## config.mk

```make
export PLATFORM = ihp-sg13g2
export DESIGN_NAME = arbitro_mux_3a1
export DESIGN_NICKNAME = d
export VERILOG_FILES = /design/src/rtl/arbitro_mux_3a1.sv
export SDC_FILE = /design/constraint.sdc
export NUM_CORES = 1
export LEC_CHECK = 0
export BUFFER_PORTS_ARGS = -buffer_cell sg13g2_buf_2
export CAP_MARGIN = 20
export CELL_PAD_IN_SITES_DETAIL_PLACEMENT = 1
export CELL_PAD_IN_SITES_GLOBAL_PLACEMENT = 1
export CORE_MARGIN = 18
export CORE_UTILIZATION = 24
export CTS_BUF_LIST = sg13g2_buf_16
export CTS_CLUSTER_SIZE = 8
export DETAILED_ROUTE_END_ITERATION = 8
export GPL_TIMING_DRIVEN = 0
export PLACE_DENSITY = 0.74
export SETUP_SLACK_MARGIN = 0.3
export SLEW_MARGIN = 10
export SYNTH_ARGS = -nofsm -noshare
export SYNTH_HDL_FRONTEND = slang
export SYNTH_SLANG_ARGS = --single-unit
```

## constraint.sdc

```tcl
create_clock -name clk -period 1.15 [get_ports clk]
set_clock_uncertainty 0.05 [all_clocks]
set_input_delay 0.1725 -clock clk [delete_from_list [all_inputs] [get_ports clk]]
set_output_delay 0.1725 -clock clk [all_outputs]
set_load 0.005 [all_outputs]
```

## src/rtl/arbitro_mux_3a1.sv

```systemverilog
// arbitro_mux_3a1: round-robin arbiter driving a shared 3:1 data mux with valid/ready beats
//   Ports: clk, reset (sync, active-high), Req[2:0] per-source requests,
//   Entrada1..3 source data, Listo downstream ready, Ctrl mux select (0..2),
//   Gnt one-hot owner, Valido beat valid, Dato_Out muxed data, Ack beat accepted.
//   Config: define ARB_PRIORIDAD_FIJA_EN for fixed priority Entrada1 > Entrada2 > Entrada3.
module arbitro_mux_3a1 #(
    parameter int ANCHO      = 32,
    parameter int MAX_RAFAGA = 4
) (
    input  logic             clk,
    input  logic             reset,
    input  logic [2:0]       Req,
    input  logic [ANCHO-1:0] Entrada1,
    input  logic [ANCHO-1:0] Entrada2,
    input  logic [ANCHO-1:0] Entrada3,
    input  logic             Listo,
    output logic [1:0]       Ctrl,
    output logic [2:0]       Gnt,
    output logic             Valido,
    output logic [ANCHO-1:0] Dato_Out,
    output logic [2:0]       Ack
);
    localparam int CW = $clog2(MAX_RAFAGA + 1);
    typedef enum logic {IDLE, GRANT} estado_t;
    estado_t       r_estado, w_estado;
    logic [1:0]    r_ctrl, w_ctrl, r_ptr, w_ptr, w_pnext, w_start;
    logic [2:0]    r_gnt, w_gnt, w_cand;
    logic [CW-1:0] r_cnt, w_cnt;
    logic          w_xfer, w_rel;
    // first set bit of r scanning p, p+1, p+2 (mod 3); caller guarantees r != 0
    function automatic logic [1:0] win(input logic [2:0] r, input logic [1:0] p);
        logic [1:0] i1, i2;
        i1 = (p == 2'd2) ? 2'd0 : p + 2'd1;
        i2 = (p == 2'd0) ? 2'd2 : p - 2'd1;
        return r[p] ? p : r[i1] ? i1 : i2;
    endfunction
    assign Ctrl     = r_ctrl;
    assign Gnt      = r_gnt;
    // gated by reset so the cycle carrying reset never accepts a beat
    assign Valido   = ~reset & |(r_gnt & Req);
    assign w_xfer   = Valido & Listo;
    assign Ack      = r_gnt & {3{w_xfer}};
    assign Dato_Out = (r_ctrl == 2'd0) ? Entrada1 : (r_ctrl == 2'd1) ? Entrada2 : Entrada3;
    always_comb begin
        w_estado = r_estado;
        w_ctrl   = r_ctrl;
        w_gnt    = r_gnt;
        w_ptr    = r_ptr;
        w_cnt    = r_cnt;
        w_pnext  = (r_ctrl == 2'd2) ? 2'd0 : r_ctrl + 2'd1;
`ifdef ARB_PRIORIDAD_FIJA_EN
        w_start  = 2'd0;
        w_cand   = Req;
`else
        w_start  = w_pnext;
        w_cand   = Req & ~r_gnt;
`endif
        // owner idle (no beat) or last beat of the burst accepted
        w_rel    = (r_estado == GRANT) && (!Valido || (w_xfer && r_cnt == CW'(MAX_RAFAGA - 1)));
        if (r_estado == IDLE) begin
            if (|Req) begin
                w_estado = GRANT;
                w_ctrl   = win(Req, r_ptr);
                w_gnt    = 3'b001 << w_ctrl;
                w_cnt    = '0;
            end
        end else if (w_rel) begin
            w_ptr = w_start;
            w_cnt = '0;
            // a lone owner re-enters via IDLE, costing one cycle; a switch has no bubble
            if (|w_cand) begin
                w_ctrl = win(w_cand, w_start);
                w_gnt  = 3'b001 << w_ctrl;
            end else begin
                w_estado = IDLE;
                w_gnt    = 3'b000;
            end
        end else if (w_xfer) begin
            w_cnt = r_cnt + 1'b1;
        end
    end
    always_ff @(posedge clk) begin
        if (reset) begin
            r_estado <= IDLE;
            r_ctrl   <= 2'd0;
            r_gnt    <= 3'b000;
            r_ptr    <= 2'd0;
            r_cnt    <= '0;
        end else begin
            r_estado <= w_estado;
            r_ctrl   <= w_ctrl;
            r_gnt    <= w_gnt;
            r_ptr    <= w_ptr;
            r_cnt    <= w_cnt;
        end
    end
endmodule
```

## ihp-sg13g2_excerpts/config.mk

```make
# Excerpt of ihp-sg13g2/config.mk
# The design's config.mk overrides what is set with ?=.
export DONT_USE_CELLS += \
sg13g2_lgcp_1 \
sg13g2_sighold \
sg13g2_slgcp_1 \
sg13g2_dfrbp_2
export IO_PLACER_V ?= Metal2
export IO_PLACER_H ?= Metal3
export CORE_MARGIN ?= 17.5
export PLACE_DENSITY ?= 0.65
export MIN_ROUTING_LAYER    ?= Metal2
export MAX_ROUTING_LAYER    ?= Metal5
```

## ihp-sg13g2_excerpts/tech.lef

```lef
# Excerpt of ihp-sg13g2/lef/sg13g2_tech.lef
LAYER Metal1
  TYPE ROUTING ;
  DIRECTION HORIZONTAL ;
  PITCH 0.42 ;
  WIDTH 0.16 ;
END Metal1
LAYER Metal2
  TYPE ROUTING ;
  DIRECTION VERTICAL ;
  PITCH 0.48 ;
  WIDTH 0.20 ;
END Metal2
LAYER Metal3
  TYPE ROUTING ;
  DIRECTION HORIZONTAL ;
  PITCH 0.42 ;
  WIDTH 0.20 ;
END Metal3
LAYER Metal4
  TYPE ROUTING ;
  DIRECTION VERTICAL ;
  PITCH 0.48 ;
  WIDTH 0.20 ;
END Metal4
LAYER Metal5
  TYPE ROUTING ;
  DIRECTION HORIZONTAL ;
  PITCH 0.42 ;
  WIDTH 0.20 ;
END Metal5
# Excerpt of ihp-sg13g2/lef/sg13g2_stdcell.lef
SITE CoreSite
  CLASS CORE ;
  SIZE 0.48 BY 3.78 ;
END CoreSite
```

## ihp-sg13g2_excerpts/setRC.tcl

```tcl
# Excerpt of ihp-sg13g2/setRC.tcl
# kohm/um and pF/um, for estimates until the routed wires are extracted.
set_layer_rc -layer Metal2 -resistance 2.53519E-03 -capacitance 1.69121E-04
set_layer_rc -layer Metal3 -resistance 1.54329E-03 -capacitance 1.82832E-04
set_layer_rc -layer Metal4 -resistance 6.31424E-04 -capacitance 1.66454E-04
set_layer_rc -layer Metal5 -resistance 6.84051E-04 -capacitance 8.57431E-05
set_wire_rc -signal -resistance 2.07259E-03 -capacitance 1.73072E-04
set_wire_rc -clock -resistance 2.48603E-03 -capacitance 1.44812E-04
```

## ihp-sg13g2_excerpts/cells.lib

```liberty
/* An excerpt, not the whole library; the values are those that the flow read. It holds, for a
   selection of cell families, the type with the most total area after synthesis of the first run.
   It also covers part of the worst setup path after layout of the first run. Some of that path's
   arcs have their delay table, in full. Other cells, attributes and tables are omitted. */
/* ihp-sg13g2/lib/sg13g2_stdcell_typ_1p20V_25C.lib */
library (sg13g2_stdcell_typ_1p20V_25C) {
  delay_model : table_lookup;
  capacitive_load_unit (1,pf);
  leakage_power_unit : "1pW";
  time_unit : "1ns";
  voltage_unit : "1V";
  nom_temperature : 25;
  nom_voltage : 1.2;
  operating_conditions (sg13g2_stdcell_typ_1p20V_25C) {
    process : 1;
    temperature : 25;
    voltage : 1.2;
  }
  lu_table_template (TIMING_DELAY_7x7ds1) {
    variable_1 : input_net_transition;
    variable_2 : total_output_net_capacitance;
  }
  cell (sg13g2_a21oi_1) {
    area : 9.072;
    cell_leakage_power : 114.477;
    pin (Y) {
      direction : "output";
      function : "!((A1*A2)+B1)";
    }
    pin (A1) {
      direction : "input";
      capacitance : 0.00301392;
      rise_capacitance : 0.00298592;
      fall_capacitance : 0.00304192;
    }
    pin (A2) {
      direction : "input";
      capacitance : 0.00304949;
      rise_capacitance : 0.00309582;
      fall_capacitance : 0.00300316;
    }
    pin (B1) {
      direction : "input";
      capacitance : 0.00287829;
      rise_capacitance : 0.0029488;
      fall_capacitance : 0.00280779;
    }
  }
  cell (sg13g2_dfrbpq_1) {
    area : 48.9888;
    cell_leakage_power : 510.516;
    pin (Q) {
      direction : "output";
      function : "IQ";
    }
    pin (CLK) {
      direction : "input";
      capacitance : 0.00276968;
      rise_capacitance : 0.00296935;
      fall_capacitance : 0.00253673;
    }
    pin (D) {
      direction : "input";
      capacitance : 0.00141962;
      rise_capacitance : 0.00140953;
      fall_capacitance : 0.00142972;
    }
    pin (RESET_B) {
      direction : "input";
      capacitance : 0.00508666;
      rise_capacitance : 0.00509659;
      fall_capacitance : 0.00507838;
    }
    ff (IQ,IQN) {
      clear : "RESET_B'";
      clocked_on : "CLK";
      next_state : "D";
    }
  }
  cell (sg13g2_dfrbpq_2) {
    area : 50.8032;
    pin (Q) {
      direction : "output";
      function : "IQ";
      timing () {
        related_pin : "CLK";
        timing_sense : non_unate;
        timing_type : rising_edge;
        cell_fall (TIMING_DELAY_7x7ds1) {
          index_1 ("0.0186, 0.0966, 0.174, 0.3294, 0.6408, 1.263, 2.5074");
          index_2 ("0.001, 0.0468, 0.078, 0.1296, 0.216, 0.36, 0.6");
          values ( \
            "0.166796, 0.229169, 0.264228, 0.321604, 0.417295, 0.576601, 0.841756", \
            "0.204373, 0.266674, 0.301771, 0.359087, 0.454836, 0.614001, 0.879566", \
            "0.229688, 0.291984, 0.327085, 0.384473, 0.480137, 0.639458, 0.904642", \
            "0.266348, 0.328652, 0.363775, 0.42114, 0.516847, 0.676008, 0.941281", \
            "0.317347, 0.379652, 0.414753, 0.472102, 0.567793, 0.727, 0.992259", \
            "0.386113, 0.448498, 0.483598, 0.540978, 0.636648, 0.795895, 1.06114", \
            "0.47277, 0.535037, 0.570129, 0.627507, 0.723248, 0.882508, 1.14765" \
          );
        }
      }
    }
    pin (CLK) {
      direction : "input";
      capacitance : 0.00277906;
      rise_capacitance : 0.00297907;
      fall_capacitance : 0.00254571;
    }
    pin (D) {
      direction : "input";
      capacitance : 0.00142328;
      rise_capacitance : 0.00141333;
      fall_capacitance : 0.00143324;
    }
    pin (RESET_B) {
      direction : "input";
      capacitance : 0.00513072;
      rise_capacitance : 0.00514108;
      fall_capacitance : 0.00512209;
    }
    ff (IQ,IQN) {
      clear : "RESET_B'";
      clocked_on : "CLK";
      next_state : "D";
    }
  }
  cell (sg13g2_nand2_1) {
    area : 7.2576;
    cell_leakage_power : 81.2456;
    pin (Y) {
      direction : "output";
      function : "!(A*B)";
    }
    pin (A) {
      direction : "input";
      capacitance : 0.00288593;
      rise_capacitance : 0.00292764;
      fall_capacitance : 0.00284422;
    }
    pin (B) {
      direction : "input";
      capacitance : 0.00297812;
      rise_capacitance : 0.00309603;
      fall_capacitance : 0.0028602;
    }
  }
  cell (sg13g2_nor2b_1) {
    area : 9.072;
    cell_leakage_power : 130.258;
    pin (Y) {
      direction : "output";
      function : "!(A+!B_N)";
    }
    pin (A) {
      direction : "input";
      capacitance : 0.00292348;
      rise_capacitance : 0.00299738;
      fall_capacitance : 0.00284958;
    }
    pin (B_N) {
      direction : "input";
      capacitance : 0.00226593;
      rise_capacitance : 0.00229613;
      fall_capacitance : 0.00223574;
    }
  }
  cell (sg13g2_o21ai_1) {
    area : 9.072;
    cell_leakage_power : 126.64;
    pin (Y) {
      direction : "output";
      function : "!((A1+A2)*B1)";
      timing () {
        related_pin : "A2";
        timing_sense : negative_unate;
        timing_type : combinational;
        cell_rise (TIMING_DELAY_7x7ds1) {
          index_1 ("0.0186, 0.0966, 0.174, 0.3294, 0.6408, 1.263, 2.5074");
          index_2 ("0.001, 0.0234, 0.039, 0.0648, 0.108, 0.18, 0.3");
          values ( \
            "0.0584838, 0.216364, 0.323736, 0.501108, 0.797254, 1.29094, 2.11355", \
            "0.0878974, 0.251992, 0.359716, 0.537206, 0.834034, 1.32767, 2.1505", \
            "0.108542, 0.286795, 0.394957, 0.572486, 0.869307, 1.3633, 2.186", \
            "0.138326, 0.351492, 0.466028, 0.646014, 0.942668, 1.43697, 2.25916", \
            "0.182284, 0.454787, 0.590403, 0.787454, 1.09313, 1.58775, 2.4096", \
            "0.246029, 0.602823, 0.773941, 1.01491, 1.36082, 1.8818, 2.7062", \
            "0.341258, 0.812032, 1.03885, 1.34698, 1.78162, 2.39048, 3.28783" \
          );
        }
      }
    }
    pin (A1) {
      direction : "input";
      capacitance : 0.00337155;
      rise_capacitance : 0.00346418;
      fall_capacitance : 0.00327892;
    }
    pin (A2) {
      direction : "input";
      capacitance : 0.0033406;
      rise_capacitance : 0.00352754;
      fall_capacitance : 0.00315366;
    }
    pin (B1) {
      direction : "input";
      capacitance : 0.00320963;
      rise_capacitance : 0.00329962;
      fall_capacitance : 0.00311964;
    }
  }
}
```

# == Word-level counts from Yosys, hierarchy flattened ==
# Cells that the tools add are included.
# classes
n_addsub,6
n_mul,0
n_div,0
magnitude_cmp,4
n_eq_ne,8
n_shift,2
muxes,35
bitwise,7
n_reduce_logical,15
# op_table
operator,count
32-bit 2-to-1 mux,2
2-bit 2-to-1 mux,13
3-bit 2-to-1 mux,8
2-bit by 3-bit < comparator with 1-bit output (second input constant),4
3-bit bitwise AND,3
3-bit OR reduction,3
1-bit binary-select mux with 2-bit select,4
1-bit 2-to-1 mux,8
2-bit by 1-bit adder with 2-bit output (second input constant),3
2-bit == test (second input constant),3
2-bit zero test,3
2-bit AND reduction,3
1-bit by 2-bit left shift with 3-bit output (first input constant),2
2-bit by 1-bit inequality test with 1-bit output (second input constant),2
2-bit by 1-bit subtractor with 2-bit output (second input constant),2
3-bit by 1-bit adder with 3-bit output (second input constant),1
3-bit by 2-bit == test with 1-bit output (second input constant),1
3-bit by 1-bit inequality test with 1-bit output (second input constant),1
3-bit NOT,1
3-bit AND reduction,1
1-bit bitwise AND,2
2-bit by 1-bit == test with 1-bit output (second input constant),1
1-bit logical AND,2
2-bit nonzero test,1
3 further kinds,3
# totals
register_bits,11
latch_bits,0
mem_bits_rw,0
mem_bits_ro,0
inputBits,102
output_inout_bits,41
elab_cells,82
n_memories,0

# == Longest topological paths before layout ==
# Gate-level depths: netlist of the first run.
# depth
word_depth,12
ltp_mapped,6
ltp_nobuf,5

# == Worst setup path before layout of the first run ==
# OpenSTA, ideal clock, no wires.
# synth_path
path_type,register to register
startpoint,register r_gnt[0] (netlist: Gnt[0])
endpoint,register r_gnt[0] (netlist: Gnt[0])
setup_ns,0.138
t_arrival_ns,0.931
required_time_ns,0.962
path_slack_ns,0.031
stages_incl_launch_ff,6
path_buffers,0
synth_period_minus_slack_ns,1.119
path_cell_list,dfrbpq_1 a22oi_1 a221oi_1 or2_2 a21oi_1 a221oi_1
# synth_via
elab_chain_cells,10
word_cells_on_any_way,23
classes_between,eq/ne (1); shift (1); mux (9); bitwise (5); reduce/logical (7)
# synth_lines
item,line,text
start: declaration,27,"logic [2:0] r_gnt, w_gnt, w_cand;"
start signal: assignment,92,r_gnt <= w_gnt;
3-bit NOT,56,w_cand = Req & ~r_gnt;
3-bit bitwise AND,56,
1-bit binary-select mux with 2-bit select,35,return r[p] ? p : r[i1] ? i1 : i2;
1-bit 2-to-1 mux (not written as such),35,
2-bit 2-to-1 mux (2 in a row),35,
1-bit by 2-bit left shift with 3-bit output,73,w_gnt = 3'b001 << w_ctrl;
3-bit 2-to-1 mux,71,if (|w_cand) begin
3-bit 2-to-1 mux,67,end else if (w_rel) begin
3-bit 2-to-1 mux,60,if (r_estado == IDLE) begin
# Several ways; a longest one is shown, not always the timed one. The select of a mux whose other input is x is not followed.
# A chain may end at the register's enable or synchronous reset.

# == Worst setup path in the final report of the first run ==
# layout_path
startpoint,register r_ctrl[0] (netlist: Ctrl[0])
endpoint,output port Dato_Out[22]
# layout_via
elab_chain_cells,3
word_cells_on_any_way,4
classes_between,eq/ne (1); mux (2); reduce/logical (1)
# layout_lines
item,line,text
start: declaration,26,"logic [1:0] r_ctrl, w_ctrl, r_ptr, w_ptr, w_pnext, w_start;"
start signal: assignment,91,r_ctrl <= w_ctrl;
2-bit by 1-bit == test with 1-bit output,43,assign Dato_Out = (r_ctrl == 2'd0) ? Entrada1 : (r_ctrl == 2'd1) ? Entrada2 : Entrada3;
32-bit 2-to-1 mux,43,
32-bit 2-to-1 mux *,43,
end: declaration,20,"output logic [ANCHO-1:0] Dato_Out,"
# Mark *: on every way between the ends. The rest lies on a longest branch, timed or not.

# == Use of the excerpt's cells after synthesis of the first run ==
# synth_cell_usage
cell_type,count,total_area_um2
dfrbpq_1,11,538.9
a21oi_1,42,381.0
nor2b_1,39,353.8
o21ai_1,39,353.8
nand2_1,39,283.0
other types (17),75,700.2
total,245,2610.8

# == Slew, load and delay along the final worst setup path of the first run ==
# Extracted parasitics: loads include the wires, and delays are computed at the effective capacitance, not at the whole load.
# layout_launch
path_type,register to output
launch_clk_at_ns,0.1198
# layout_path_arcs
cell_type,arc,edge_in_out,input_wire_delay_ns,in_slew_ns,fanout,load_cap_pF,cell_delay_ns,t_out_ns
dfrbpq_2,CLK to Q,rise to fall,0.0000,0.0213,2,0.0171,0.1900,0.3097
buf_8,A to X,fall to fall,0.0002,0.0390,4,0.0305,0.0831,0.3930
buf_16,A to X,fall to fall,0.0005,0.0269,2,0.0219,0.0707,0.4643
buf_16,A to X,fall to fall,0.0003,0.0203,5,0.0472,0.0720,0.5366
buf_16,A to X,fall to fall,0.0008,0.0244,3,0.0257,0.0702,0.6076
buf_16,A to X,fall to fall,0.0004,0.0209,8,0.0576,0.0742,0.6822
nor2b_1,A to Y,fall to rise,0.0004,0.0261,1,0.0033,0.0510,0.7336
a21oi_1,B1 to Y,rise to fall,0.0000,0.0459,1,0.0075,0.0473,0.7810
o21ai_1,A2 to Y,fall to rise,0.0001,0.0622,1,0.0092,0.1342,0.9153
buf_2,A to X,rise to rise,0.0001,0.1260,1,0.0110,0.1184,1.0338
# layout_capture
t_arrival_ns,1.0340
required_time_ns,0.9275
path_slack_ns,-0.1065

==> results of run 1 <==
tightest hold or removal path, delay by kind of cell, from the launching register on:
family          cells  cell delay (ns)
flops               1             0.17
simple gates        1             0.04
compound gates      1             0.03
placed cells by master (no fill, tap or decap), types with 4 or more instances in the layout:
cell type  count
a22oi_1        4
buf_8         18
a21oi_1       26
buf_16        10
nor2b_1       27
nor2_1         4
nor2b_2       12
and2_1         6
dfrbpq_2       5
a21oi_2       16
o21ai_1       39
nand3_1        4
dfrbpq_1       6
inv_1          7
nand2b_1      15
tiehi         11
nand2_1       38
buf_2        147
buf_1         26
nand3b_1       4
power by group:
group | switching [W] | internal, W
combinational | 0.000510 | 0.000693
sequential | 0.0000259 | 0.000563
clock | 0.000123 | 0.000382
total | 0.000660 | 0.00164
kinds of logic after synthesis:
group                  after synthesis  synth area share (%)
AOI/OAI and AO/OA                   89                  32.0
other                                1                 0.278
buffers and inverters               23                  5.98
DFF                                 11                  20.6
muxes                                3                  2.08
and+or+nand+nor                    118                  39.1
through the flow:
| stage | power [W] | setup TNS (ns) | hold WS, ns | util (%) | worst slack (ns) |
|---|---|---|---|---|---|
| 2_1_floorplan | 0.00100 | 0 | 0.204 | - | 0.0872 |
| 3_3_place_gp | 0.00140 | -1.42 | 0.217 | 38.2 | -0.240 |
| 3_5_place_dp | 0.00146 | -8.29 | 0.226 | 39.3 | -0.277 |
| 4_1_cts | 0.00221 | -0.685 | 0.231 | 46.5 | -0.0512 |
| 5_1_grt | 0.00243 | -2.95 | 0.241 | 48.8 | -0.144 |
| 6_report | 0.00230 | -0.732 | 0.227 | 48.8 | -0.107 |
final cells by class:
class	instances	area [µm²]
fill	816	5420
multi-input combinational	210	2050
timing repair buffer	184	1940
sequential	11	548
buffer	17	372
clock buffer	3	136
tie	11	79.8
inverter	6	32.7
clock inverter	1	5.44
how the worst max path moves through the flow:
| stage | slack [ns] | to | startpoint | cells past startpoint |
|---|---|---|---|---|
| after global routing | -0.14 | Ctrl[1]$_SDFFE_PP0P_ | Gnt[2]$_SDFFE_PP0P_ | 7 |
| after floorplan | 0.09 | Ctrl[1]$_SDFFE_PP0P_ | Gnt[0]$_SDFFE_PP0P_ | 5 |
| after global placement | -0.24 | Ctrl[1]$_SDFFE_PP0P_ | Req[0] | 6 |
| after detailed placement | -0.28 | Dato_Out[7] | Ctrl[1]$_SDFFE_PP0P_ | 8 |
| after CTS | -0.05 | Dato_Out[21] | Ctrl[0]$_SDFFE_PP0P_ | 9 |
| final | -0.11 | Dato_Out[22] | Ctrl[0]$_SDFFE_PP0P_ | 9 |
what timing repair did:
action,CTS,global route
endpoints found under the setup margin,47,47
gates resized for setup,68,29
hold endpoints to repair,0,0
pin swaps,19,23
setup buffers,20,7
sequential cells by signal, summed over array words and instances, names as in the netlist:
signal    cells
r_cnt         3
r_ptr         2
r_estado      1
Ctrl          2
Gnt           3
routing by layer:
| layer | up-vias | global-route usage [%] |
|---|---|---|
| Metal5 | - | 0 |
| Metal3 | 14 | 11.2 |
| Metal2 | 1050 | 22.1 |
| Metal4 | 0 | 0 |
| Metal1 | 1234 | - |
==> summary.txt, run 1 <==
Hold path
  • Hold path cells: 2
  • Hold crit path type: flip-flop to flip-flop
  • Hold Path Origin: r_cnt[2]$_SDFFE_PP0P_
  • Hold Crit Endpoint: r_cnt[2]$_SDFFE_PP0P_

Synthesis
  • Number of distinct library cells after synthesis: 22
  • Synth cell count leaders: a21oi_1 (42), nand2_1 (39), nor2b_1 (39), o21ai_1 (39), buf_1 (17)
  • Netlist Area Pre-Place: 2610 µm²
  • Sequential-to-total area share from yosys stat: 20.6%
  • Syn_area_per_cell: 10.7 µm²
  • Area leader, netlist: dfrbpq_1
  • Cell count after synthesis: 245
  • Area share of the largest cell type after synthesis: 20.6%
  • Most used flip-flop cell after synthesis: dfrbpq_1
  • Register bit total from synthesis: 11
  • Synth warn: 1
  • Synth area leaders: dfrbpq_1 (21%), a21oi_1 (15%), nor2b_1 (14%)
  • Count leader, synth: a21oi_1

Floorplan
  • Die width: 140 µm
  • FP Rows: 27
  • Tap cell count: 0
  • # IOs: 143
  • Die Ht: 140 µm
  • Core area: 10600 µm²
  • Initial Utilization: 24.7%
  • Die ar.: 19700 µm²

Worst setup path
  • CP max stage delay: 0.19 ns
  • Crit-path cells: buf_8 -> buf_16 -> buf_16 -> buf_16 -> buf_16 -> nor2b_1 -> a21oi_1 -> o21ai_1 -> buf_2
  • Worst R2R Start: Gnt[2]$_SDFFE_PP0P_
  • Worst EP required: 0.93 ns
  • Buf+Inv Stages, Crit Path: 6
  • CP Capture Type: output pin
  • R2r worst-path depth: 7
  • Critical path class: flip-flop to output pin
  • Critical path's most frequent cell: buf_16
  • Slowest cell on crit path: dfrbpq_2
  • Register-to-register setup slack: -0.06 ns
  • Reg2reg end: Ctrl[1]$_SDFFE_PP0P_
  • CP delay by family, top: buffers and inverters
  • Worst Path Arrival: 1.03 ns
  • Worst-path maximum fanout: 8
  • Startpoint Class: flip-flop

GRT
  • Maximum number of pins on one net before global-route repair: 9
  • Grt total ovfl: 0
  • Initial antenna violation count: 0
  • Vias in the first global route: 2376
  • First-pass GRT wire length: 17600 µm
  • Total GRT Usage: 7.98%

Placement
  • GP Congestion: 0.520
  • IO Port Bufs: 142
  • Area after DPL: 4150 µm²
  • Final HPWL DP: 9970 µm
  • Number of instances in the placed design: 412

CTS
  • H-tree Lvls: 1
  • Bufs on Longest Clock Path: 2
  • Clock transition at path regs: 0.02 ns
  • CTS tree: done
  • Hold buffer count at cts: 0
  • CTS root buf: buf_16
  • Clk sink count: 11
  • Worst skew pair latency: 0.12 ns
  • CTS Buf Count: 3

Timing
  • Final WS setup: -0.107 ns
  • Setup violations, final: 21
  • Fmax: 0.796 GHz
  • Max-fanout violation count: 0
  • Tightest Pin Transition: 0.232 ns
  • RSZ-0062 raised after global routing: yes
  • Final period util: 109%
  • Slew Limit Fails: 0
  • Slew headroom: 90.8%
  • Crit path time final: 1.26 ns
  • Final hold viol count: 0

Cells and area
  • Post-layout net count: 546
  • Fraction of layout instances using a drive strength above 1: 48.8%
  • Synthesis-to-layout area growth: 97.7%
  • Final cell count without fillers: 443
  • Antenna diodes: 0
  • Finished Cell Area: 5160 µm²

Routing
  • Post-DRT Antenna Nets: 0
  • Final wirelength: 12400 µm
  • Routed vias: 2298
  • Drt wl/cell: 28.1 µm
  • Detailed Route Iter0 Violations: 110
  • Number of remaining DRC errors: 0
  • Metal4 routed wirelength: 70 µm
  • Metal3 routed wirelength: 4970 µm
  • DR pass1 iterations: 4
  • Vias per std cell: 5.19
  • Metal2 wire length: 7410 µm
  • Top Layer Used: Metal4

Run status
  • Status: finished, violations left
  • Failing checks: setup timing

Job
  • Reported max-cap violation count: 0

Pwr
  • Cell area power density: 445 nW/µm²
  • Max rail drop VDD: 0.00437 V
  • Pleak: 339 nW
Note: power is estimated with default switching activity, not from simulation.
==> inputs of run 2 (changes only) <==
CORE_UTILIZATION = 25   (was 24)
CTS_BUF_LIST = sg13g2_buf_4 sg13g2_buf_8   (was sg13g2_buf_16)
PLACE_DENSITY = 0.77   (was 0.74)
==> run 2 against run 1 <==
The run still ends with setup timing unresolved. Hold slack worse by 0.023 ns. Critical path type unchanged. Setup slack lost 0.049 ns. Critical path depth stayed put. Utilization increased by 5.7 points. Clock-buffer cell count stayed put. Combinational power up 14%. Fmax shrank 3.7%.
==> summary.txt, run 2 (synthesized netlist as in run 1, its figures left out) <==
Timing
  • RSZ-0062 raised after global routing: yes
  • Final hold viol count: 0 (unchanged)
  • Slew Limit Fails: 0 (unchanged)
  • Setup violations, final: 34 (+62%)
  • Fmax: 0.766 GHz (-3.7%)
  • Max-fanout violation count: 0 (unchanged)
  • Tightest Pin Transition: 0.215 ns (-0.0161 ns)
  • Crit path time final: 1.31 ns (+0.0489 ns)
  • Final WS setup: -0.155 ns (-0.0489 ns)
  • Slew headroom: 91.4% (+0.64 points)
  • Total negative slack: -3.24 ns (-2.50 ns)
  • Final period util: 114% (+4.2 points)

Placement
  • Area after DPL: 4150 µm² (unchanged)
  • Final HPWL DP: 10200 µm (+2.4%)
  • GP Congestion: 0.602 (+16%)
  • Number of instances in the placed design: 412 (unchanged)
  • IO Port Bufs: 142 (unchanged)

Cells and area
  • Final cell count without fillers: 455 (+2.7%)
  • Synthesis-to-layout area growth: 109%
  • Finished Cell Area: 5450 µm² (+5.5%)
  • Commonest non-fill, non-tap cell in the layout: buf_2
  • Fraction of layout instances using a drive strength above 1: 53.0% (+4.2 points)
  • Most frequent cells in the layout: buf_2 (152), o21ai_1 (39), nand2_1 (37), buf_1 (29), a21oi_2 (24)
  • Post-layout net count: 558 (+2.2%)
  • Antenna diodes: 0 (unchanged)

Worst setup path
  • Slowest cell on crit path: dfrbpq_2
  • Worst EP required: 0.93 ns (about the same)
  • CP delay by family, top: buffers and inverters
  • Worst R2R Start: Gnt[0]$_SDFFE_PP0P_
  • Critical path class: flip-flop to output pin
  • Startpoint Class: flip-flop
  • Critical path's most frequent cell: buf_16
  • Buf+Inv Stages, Crit Path: 6 (unchanged)
  • Register-to-register setup slack: -0.02 ns (+0.04 ns)
  • CP max stage delay: 0.20 ns (about the same)
  • Worst Path Arrival: 1.08 ns (+0.05 ns)
  • Reg2reg end: Gnt[2]$_SDFFE_PP0P_
  • Worst-path maximum fanout: 8 (unchanged)
  • Crit-path cells: buf_8 -> buf_16 -> buf_16 -> buf_16 -> buf_16 -> nor2b_2 -> a21oi_2 -> o21ai_1 -> buf_2
  • CP Capture Type: output pin
  • R2r worst-path depth: 6 (-1)

Floorplan
  • FP Rows: 26 (-3.7%)
  • Die width: 138 µm (-1.5%)
  • Die ar.: 19100 µm² (-3.0%)
  • Die Ht: 138 µm (-1.5%)
  • Tap cell count: 0 (unchanged)
  • # IOs: 143 (unchanged)
  • Core area: 10000 µm² (-5.5%)
  • Initial Utilization: 26.1% (+1.4 points)

CTS
  • Bufs on Longest Clock Path: 2 (unchanged)
  • CTS Buf Count: 3 (unchanged)
  • Clk sink count: 11 (unchanged)
  • CTS tree: done
  • CTS root buf: buf_4
  • Clock transition at path regs: 0.05 ns (+0.03 ns)
  • H-tree Lvls: 1 (unchanged)
  • Worst skew pair latency: 0.17 ns (+0.05 ns)
  • Hold buffer count at cts: 0 (unchanged)

GRT
  • First-pass GRT wire length: 18300 µm (+4.1%)
  • Grt total ovfl: 0 (unchanged)
  • Total GRT Usage: 8.51% (+0.53 points)
  • Vias in the first global route: 2445 (+2.9%)
  • Maximum number of pins on one net before global-route repair: 9 (unchanged)
  • Initial antenna violation count: 0 (unchanged)

Routing
  • Post-DRT Antenna Nets: 0 (unchanged)
  • Final wirelength: 13400 µm (+7.5%)
  • Routed vias: 2508 (+9.1%)
  • Vias per std cell: 5.51 (+6.3%)
  • Detailed Route Iter0 Violations: 120 (+9.1%)
  • Number of remaining DRC errors: 0 (unchanged)
  • Drt wl/cell: 29.4 µm (+4.6%)
  • DR pass1 iterations: 4 (unchanged)

Pwr
  • Clk network pwr share: 8.9% (-13 points)
  • Sw Share: 31.9% (+3.2 points)
  • Sequential Power Share: 27.5% (+1.9 points)
  • Cell area power density: 394 nW/µm² (-12%)
  • Internal power: 0.00146 W (-11%)
  • Sw power: 0.000684 W (+3.8%)
  • Pleak: 284 nW (-16%)
  • Combinational power share: 63.6% (+11 points)
  • Max rail drop VDD: 0.00527 V (+20%)

Hold path
  • Hold crit path type: input port to flip-flop
  • Hold path cells: 3 (+1)
  • Hold Crit Endpoint: r_cnt[0]$_SDFFE_PP0P_
  • Hold Path Origin: reset

Run status
  • Status: finished, violations left
  • Failing checks: setup timing

Job
  • Reported max-cap violation count: 0 (unchanged)
-- run 2: cell types whose count changed in the layout (fill, tap and decap cells not counted), moves of 3 or more --
cell      before  now
buf_2        147  152
a21oi_1       26   18
buf_1         26   29
dfrbpq_1       6    3
a21oi_2       16   24
buf_16        10   13
nor2b_2       12   16
nor2b_1       27   23
dfrbpq_2       5    8
-- run 2: worst max path at each step --
stage,from,to,depth (start not counted),slack [ns]
2_1_floorplan,Gnt[0]$_SDFFE_PP0P_,Ctrl[1]$_SDFFE_PP0P_,5,0.09
3_3_place_gp,Req[0],Gnt[2]$_SDFFE_PP0P_,6,-0.23
3_5_place_dp,Ctrl[1]$_SDFFE_PP0P_,Dato_Out[9],7,-0.26
4_1_cts,Ctrl[0]$_SDFFE_PP0P_,Dato_Out[19],9,-0.12
5_1_grt,Ctrl[0]$_SDFFE_PP0P_,Dato_Out[18],9,-0.21
6_report,Ctrl[0]$_SDFFE_PP0P_,Dato_Out[18],9,-0.16
-- run 2: cell type report --
type	count	area (µm²)
Buffer	17	461
Clock buffer	3	43.5
Clock inverter	1	5.44
Fill cell	770	4550
Inverter	6	32.7
Multi-Input combinational cell	210	2110
Sequential cell	11	553
Tie cell	11	79.8
Timing Repair Buffer	196	2160
-- run 2: worst register-to-register path, stage delays in order (launching register included) --
cell	delay [ns]
dfrbpq_2	0.20
buf_2	0.09
nand2b_1	0.15
and4_1	0.16
nor3_2	0.15
nand3b_1	0.16
a21oi_1	0.10
-- run 2: power groups by stage --
stage | Combinational (W) | Clock, W | Sequential [W]
after floorplan | 0.000421 | 0 | 0.000584
after detailed placement | 0.000866 | 0 | 0.000592
final | 0.00137 | 0.000191 | 0.000589
after global placement | 0.000812 | 0 | 0.000590
after global routing | 0.00145 | 0.000212 | 0.000591
after CTS | 0.00122 | 0.000196 | 0.000585
-- run 2: layer usage --
metal,GRT usage [%],wire length [µm],up-vias
Metal5,0,0,-
Metal4,0.341,287,0
Metal3,11.8,5310,43
Metal2,23.4,7780,1213
Metal1,-,-,1252
-- run 2: through the flow --
step | setup slack (ns) | utilization (%) | hold slack [ns] | power, W
after floorplan | 0.0872 | - | 0.204 | 0.00100
after global placement | -0.233 | 40.5 | 0.217 | 0.00140
after detailed placement | -0.258 | 41.5 | 0.222 | 0.00146
after CTS | -0.116 | 51.3 | 0.207 | 0.00201
after global routing | -0.215 | 54.5 | 0.216 | 0.00225
final | -0.155 | 54.5 | 0.204 | 0.00215
-- run 2: timing repair --
action                     in CTS  in global routing
pin swaps                      39                 38
setup endpoints to repair      47                 49
setup buffers                  27                 12
resized for setup             105                 25
hold endpoints to repair        0                  0
==> inputs of run 3 (changes only) <==
BUFFER_PORTS_ARGS = default   (was -buffer_cell sg13g2_buf_2)
CORE_UTILIZATION = 39   (was 25)
DONT_BUFFER_PORTS = 1   (was default)
PLACE_DENSITY = 0.76   (was 0.77)
==> run 3 against run 2 <==
The run still ends with setup timing unresolved. Via count fell by 25%. Die area shrank 27%. Clock power is essentially flat. Combinational power down 31%. Sequential share of layout area rose by 3.9 points. Design area down 29%.
==> summary.txt, run 3 (synthesized netlist as in run 1, its figures left out) <==
Timing
  • Final hold viol count: 0 (unchanged)
  • Crit path time final: 1.24 ns (-0.0680 ns)
  • Fmax: 0.808 GHz (+5.5%)
  • Final WS setup: -0.0874 ns (+0.0680 ns)
  • RSZ-0062 raised after global routing: yes
  • Setup violations, final: 32 (-5.9%)
  • Tightest Pin Transition: 0.272 ns (+0.0565 ns)
  • Total negative slack: -1.19 ns (+2.05 ns)
  • Final period util: 108% (-5.9 points)
  • Worst hold margin: 0.112 ns (-0.0921 ns)
  • Slew Limit Fails: 0 (unchanged)
  • Slew headroom: 89.2% (-2.3 points)
  • Max-fanout violation count: 0 (unchanged)

Routing
  • Post-DRT Antenna Nets: 0 (unchanged)
  • Final wirelength: 10300 µm (-23%)
  • Number of remaining DRC errors: 0 (unchanged)
  • DR pass1 iterations: 4 (unchanged)
  • Metal4 routed wirelength: 175 µm (-39%)
  • Routed vias: 1879 (-25%)
  • Drt wl/cell: 34.9 µm (+19%)
  • Vias per std cell: 6.35 (+15%)
  • Metal2 wire length: 6030 µm (-22%)
  • Metal3 routed wirelength: 4110 µm (-23%)
  • Detailed Route Iter0 Violations: 93 (-23%)

CTS
  • Bufs on Longest Clock Path: 2 (unchanged)
  • CTS root buf: buf_4
  • H-tree Lvls: 1 (unchanged)
  • CTS tree: done
  • Clock transition at path regs: 0.05 ns (about the same)
  • CTS Buf Count: 3 (unchanged)
  • Worst skew pair latency: 0.17 ns (about the same)
  • Clk sink count: 11 (unchanged)

Run status
  • Status: finished, violations left
  • Failing checks: setup timing

Pwr
  • Pleak: 166 nW (-42%)
  • Cell area power density: 445 nW/µm² (+13%)
  • Tot Pwr: 0.00173 W (-19%)
  • Max rail drop VDD: 0.00572 V (+8.6%)

Cells and area
  • Synthesis-to-layout area growth: 49.1%
  • Fraction of layout instances using a drive strength above 1: 27.7% (-25 points)
  • Post-layout net count: 399 (-28%)
  • Commonest non-fill, non-tap cell in the layout: o21ai_1
  • Final cell count without fillers: 296 (-35%)
  • Most frequent cells in the layout: o21ai_1 (39), nand2_1 (38), nor2b_1 (25), a21oi_2 (25), buf_1 (23)
  • Antenna diodes: 0 (unchanged)

Placement
  • Number of instances in the placed design: 270 (-34%)
  • IO Port Bufs: 0 (-100%)
  • GP Congestion: 0.547 (-9.1%)
  • Final HPWL DP: 7590 µm (-26%)

Worst setup path
  • Worst Path Arrival: 1.01 ns (-0.07 ns)
  • Slowest cell on crit path: dfrbpq_2
  • CP max stage delay: 0.21 ns (about the same)
  • Buf+Inv Stages, Crit Path: 5 (-1)
  • CP Capture Type: output pin
  • Crit-path cells: buf_8 -> buf_16 -> buf_16 -> buf_16 -> buf_16 -> nor2b_2 -> a21oi_1 -> o21ai_1
  • Worst-path maximum fanout: 8 (unchanged)
  • Worst EP required: 0.93 ns (about the same)
  • CP delay by family, top: buffers and inverters
  • Critical path's most frequent cell: buf_16
  • Startpoint Class: flip-flop
  • Critical path class: flip-flop to output pin

Floorplan
  • FP Rows: 21 (-19%)
  • Core area: 6440 µm² (-36%)
  • # IOs: 143 (unchanged)
  • Initial Utilization: 40.5% (+14 points)
  • Die width: 118 µm (-15%)
  • Die ar.: 13900 µm² (-27%)
  • Tap cell count: 0 (unchanged)
  • Die Ht: 118 µm (-15%)

Job
  • Reported max-cap violation count: 0 (unchanged)

GRT
  • Maximum number of pins on one net before global-route repair: 9 (unchanged)
  • Total GRT Usage: 9.60% (+1.1 points)
  • Grt total ovfl: 0 (unchanged)
  • Vias in the first global route: 1890 (-23%)
  • Initial antenna violation count: 0 (unchanged)
  • First-pass GRT wire length: 14800 µm (-19%)

Hold path
  • Hold crit path type: input port to flip-flop
[run 3: layer usage]
| layer | share of wire (%) | track usage, % | vias to the layer above |
|---|---|---|---|
| Metal1 | - | - | 935 |
| Metal2 | 58 | 26.7 | 908 |
| Metal3 | 40 | 13.5 | 36 |
| Metal4 | 1.7 | 0 | 0 |
| Metal5 | 0 | 0 | - |
[run 3: worst register-to-register path, stage delays in order (launching register included)]
cell and delay (ns):
dfrbpq_2 0.22, a22oi_1 0.14, a221oi_1 0.16, buf_1 0.11
nor3_2 0.16, nand3_1 0.16, a21oi_1 0.10
[run 3: worst paths after layout]
kind / from / end / slack [ns] / depth (start not counted)
worst max-delay path: Ctrl[0]$_SDFFE_PP0P_ / Dato_Out[21] / -0.09 / 8
worst min-delay path: reset / r_cnt[0]$_SDFFE_PP0P_ / 0.11 / 2
worst max register to register: Gnt[0]$_SDFFE_PP0P_ / Ctrl[0]$_SDFFE_PP0P_ / -0.08 / 6
worst min register to register: r_cnt[2]$_SDFFE_PP0P_ / r_cnt[2]$_SDFFE_PP0P_ / 0.27 / 2
[run 3: timing repair]
action	CTS	global route
endpoints found under the setup margin	47	47
pin swaps	32	30
gates resized for setup	98	10
hold buffers	0	0
hold endpoints to repair	0	0
setup buffers	14	8
[run 3: cell type report]
class	count	area (µm²)
clock buffer	3	43.5
buffer	17	434
fill	447	2550
sequential	11	548
tie	11	79.8
timing repair buffer	37	644
inverter	6	32.7
clock inverter	1	5.44
multi-input combinational	210	2110
[run 3: where the power goes]
group / switching [W] / internal (W) / total (W)
registers: 0.0000320 / 0.000562 / 0.000594
logic: 0.000430 / 0.000519 / 0.000949
clock network: 0.0000922 / 0.0000987 / 0.000191
[run 3: per-stage QoR]
step	area (µm²)	util, %	setup slack (ns)
after CTS	3780	58.8	-0.0791
final	3890	60.5	-0.0874
after global placement	2760	42.8	-0.187
after floorplan	2760	-	0.0872
after detailed placement	2870	44.5	-0.220
after global routing	3890	60.5	-0.167
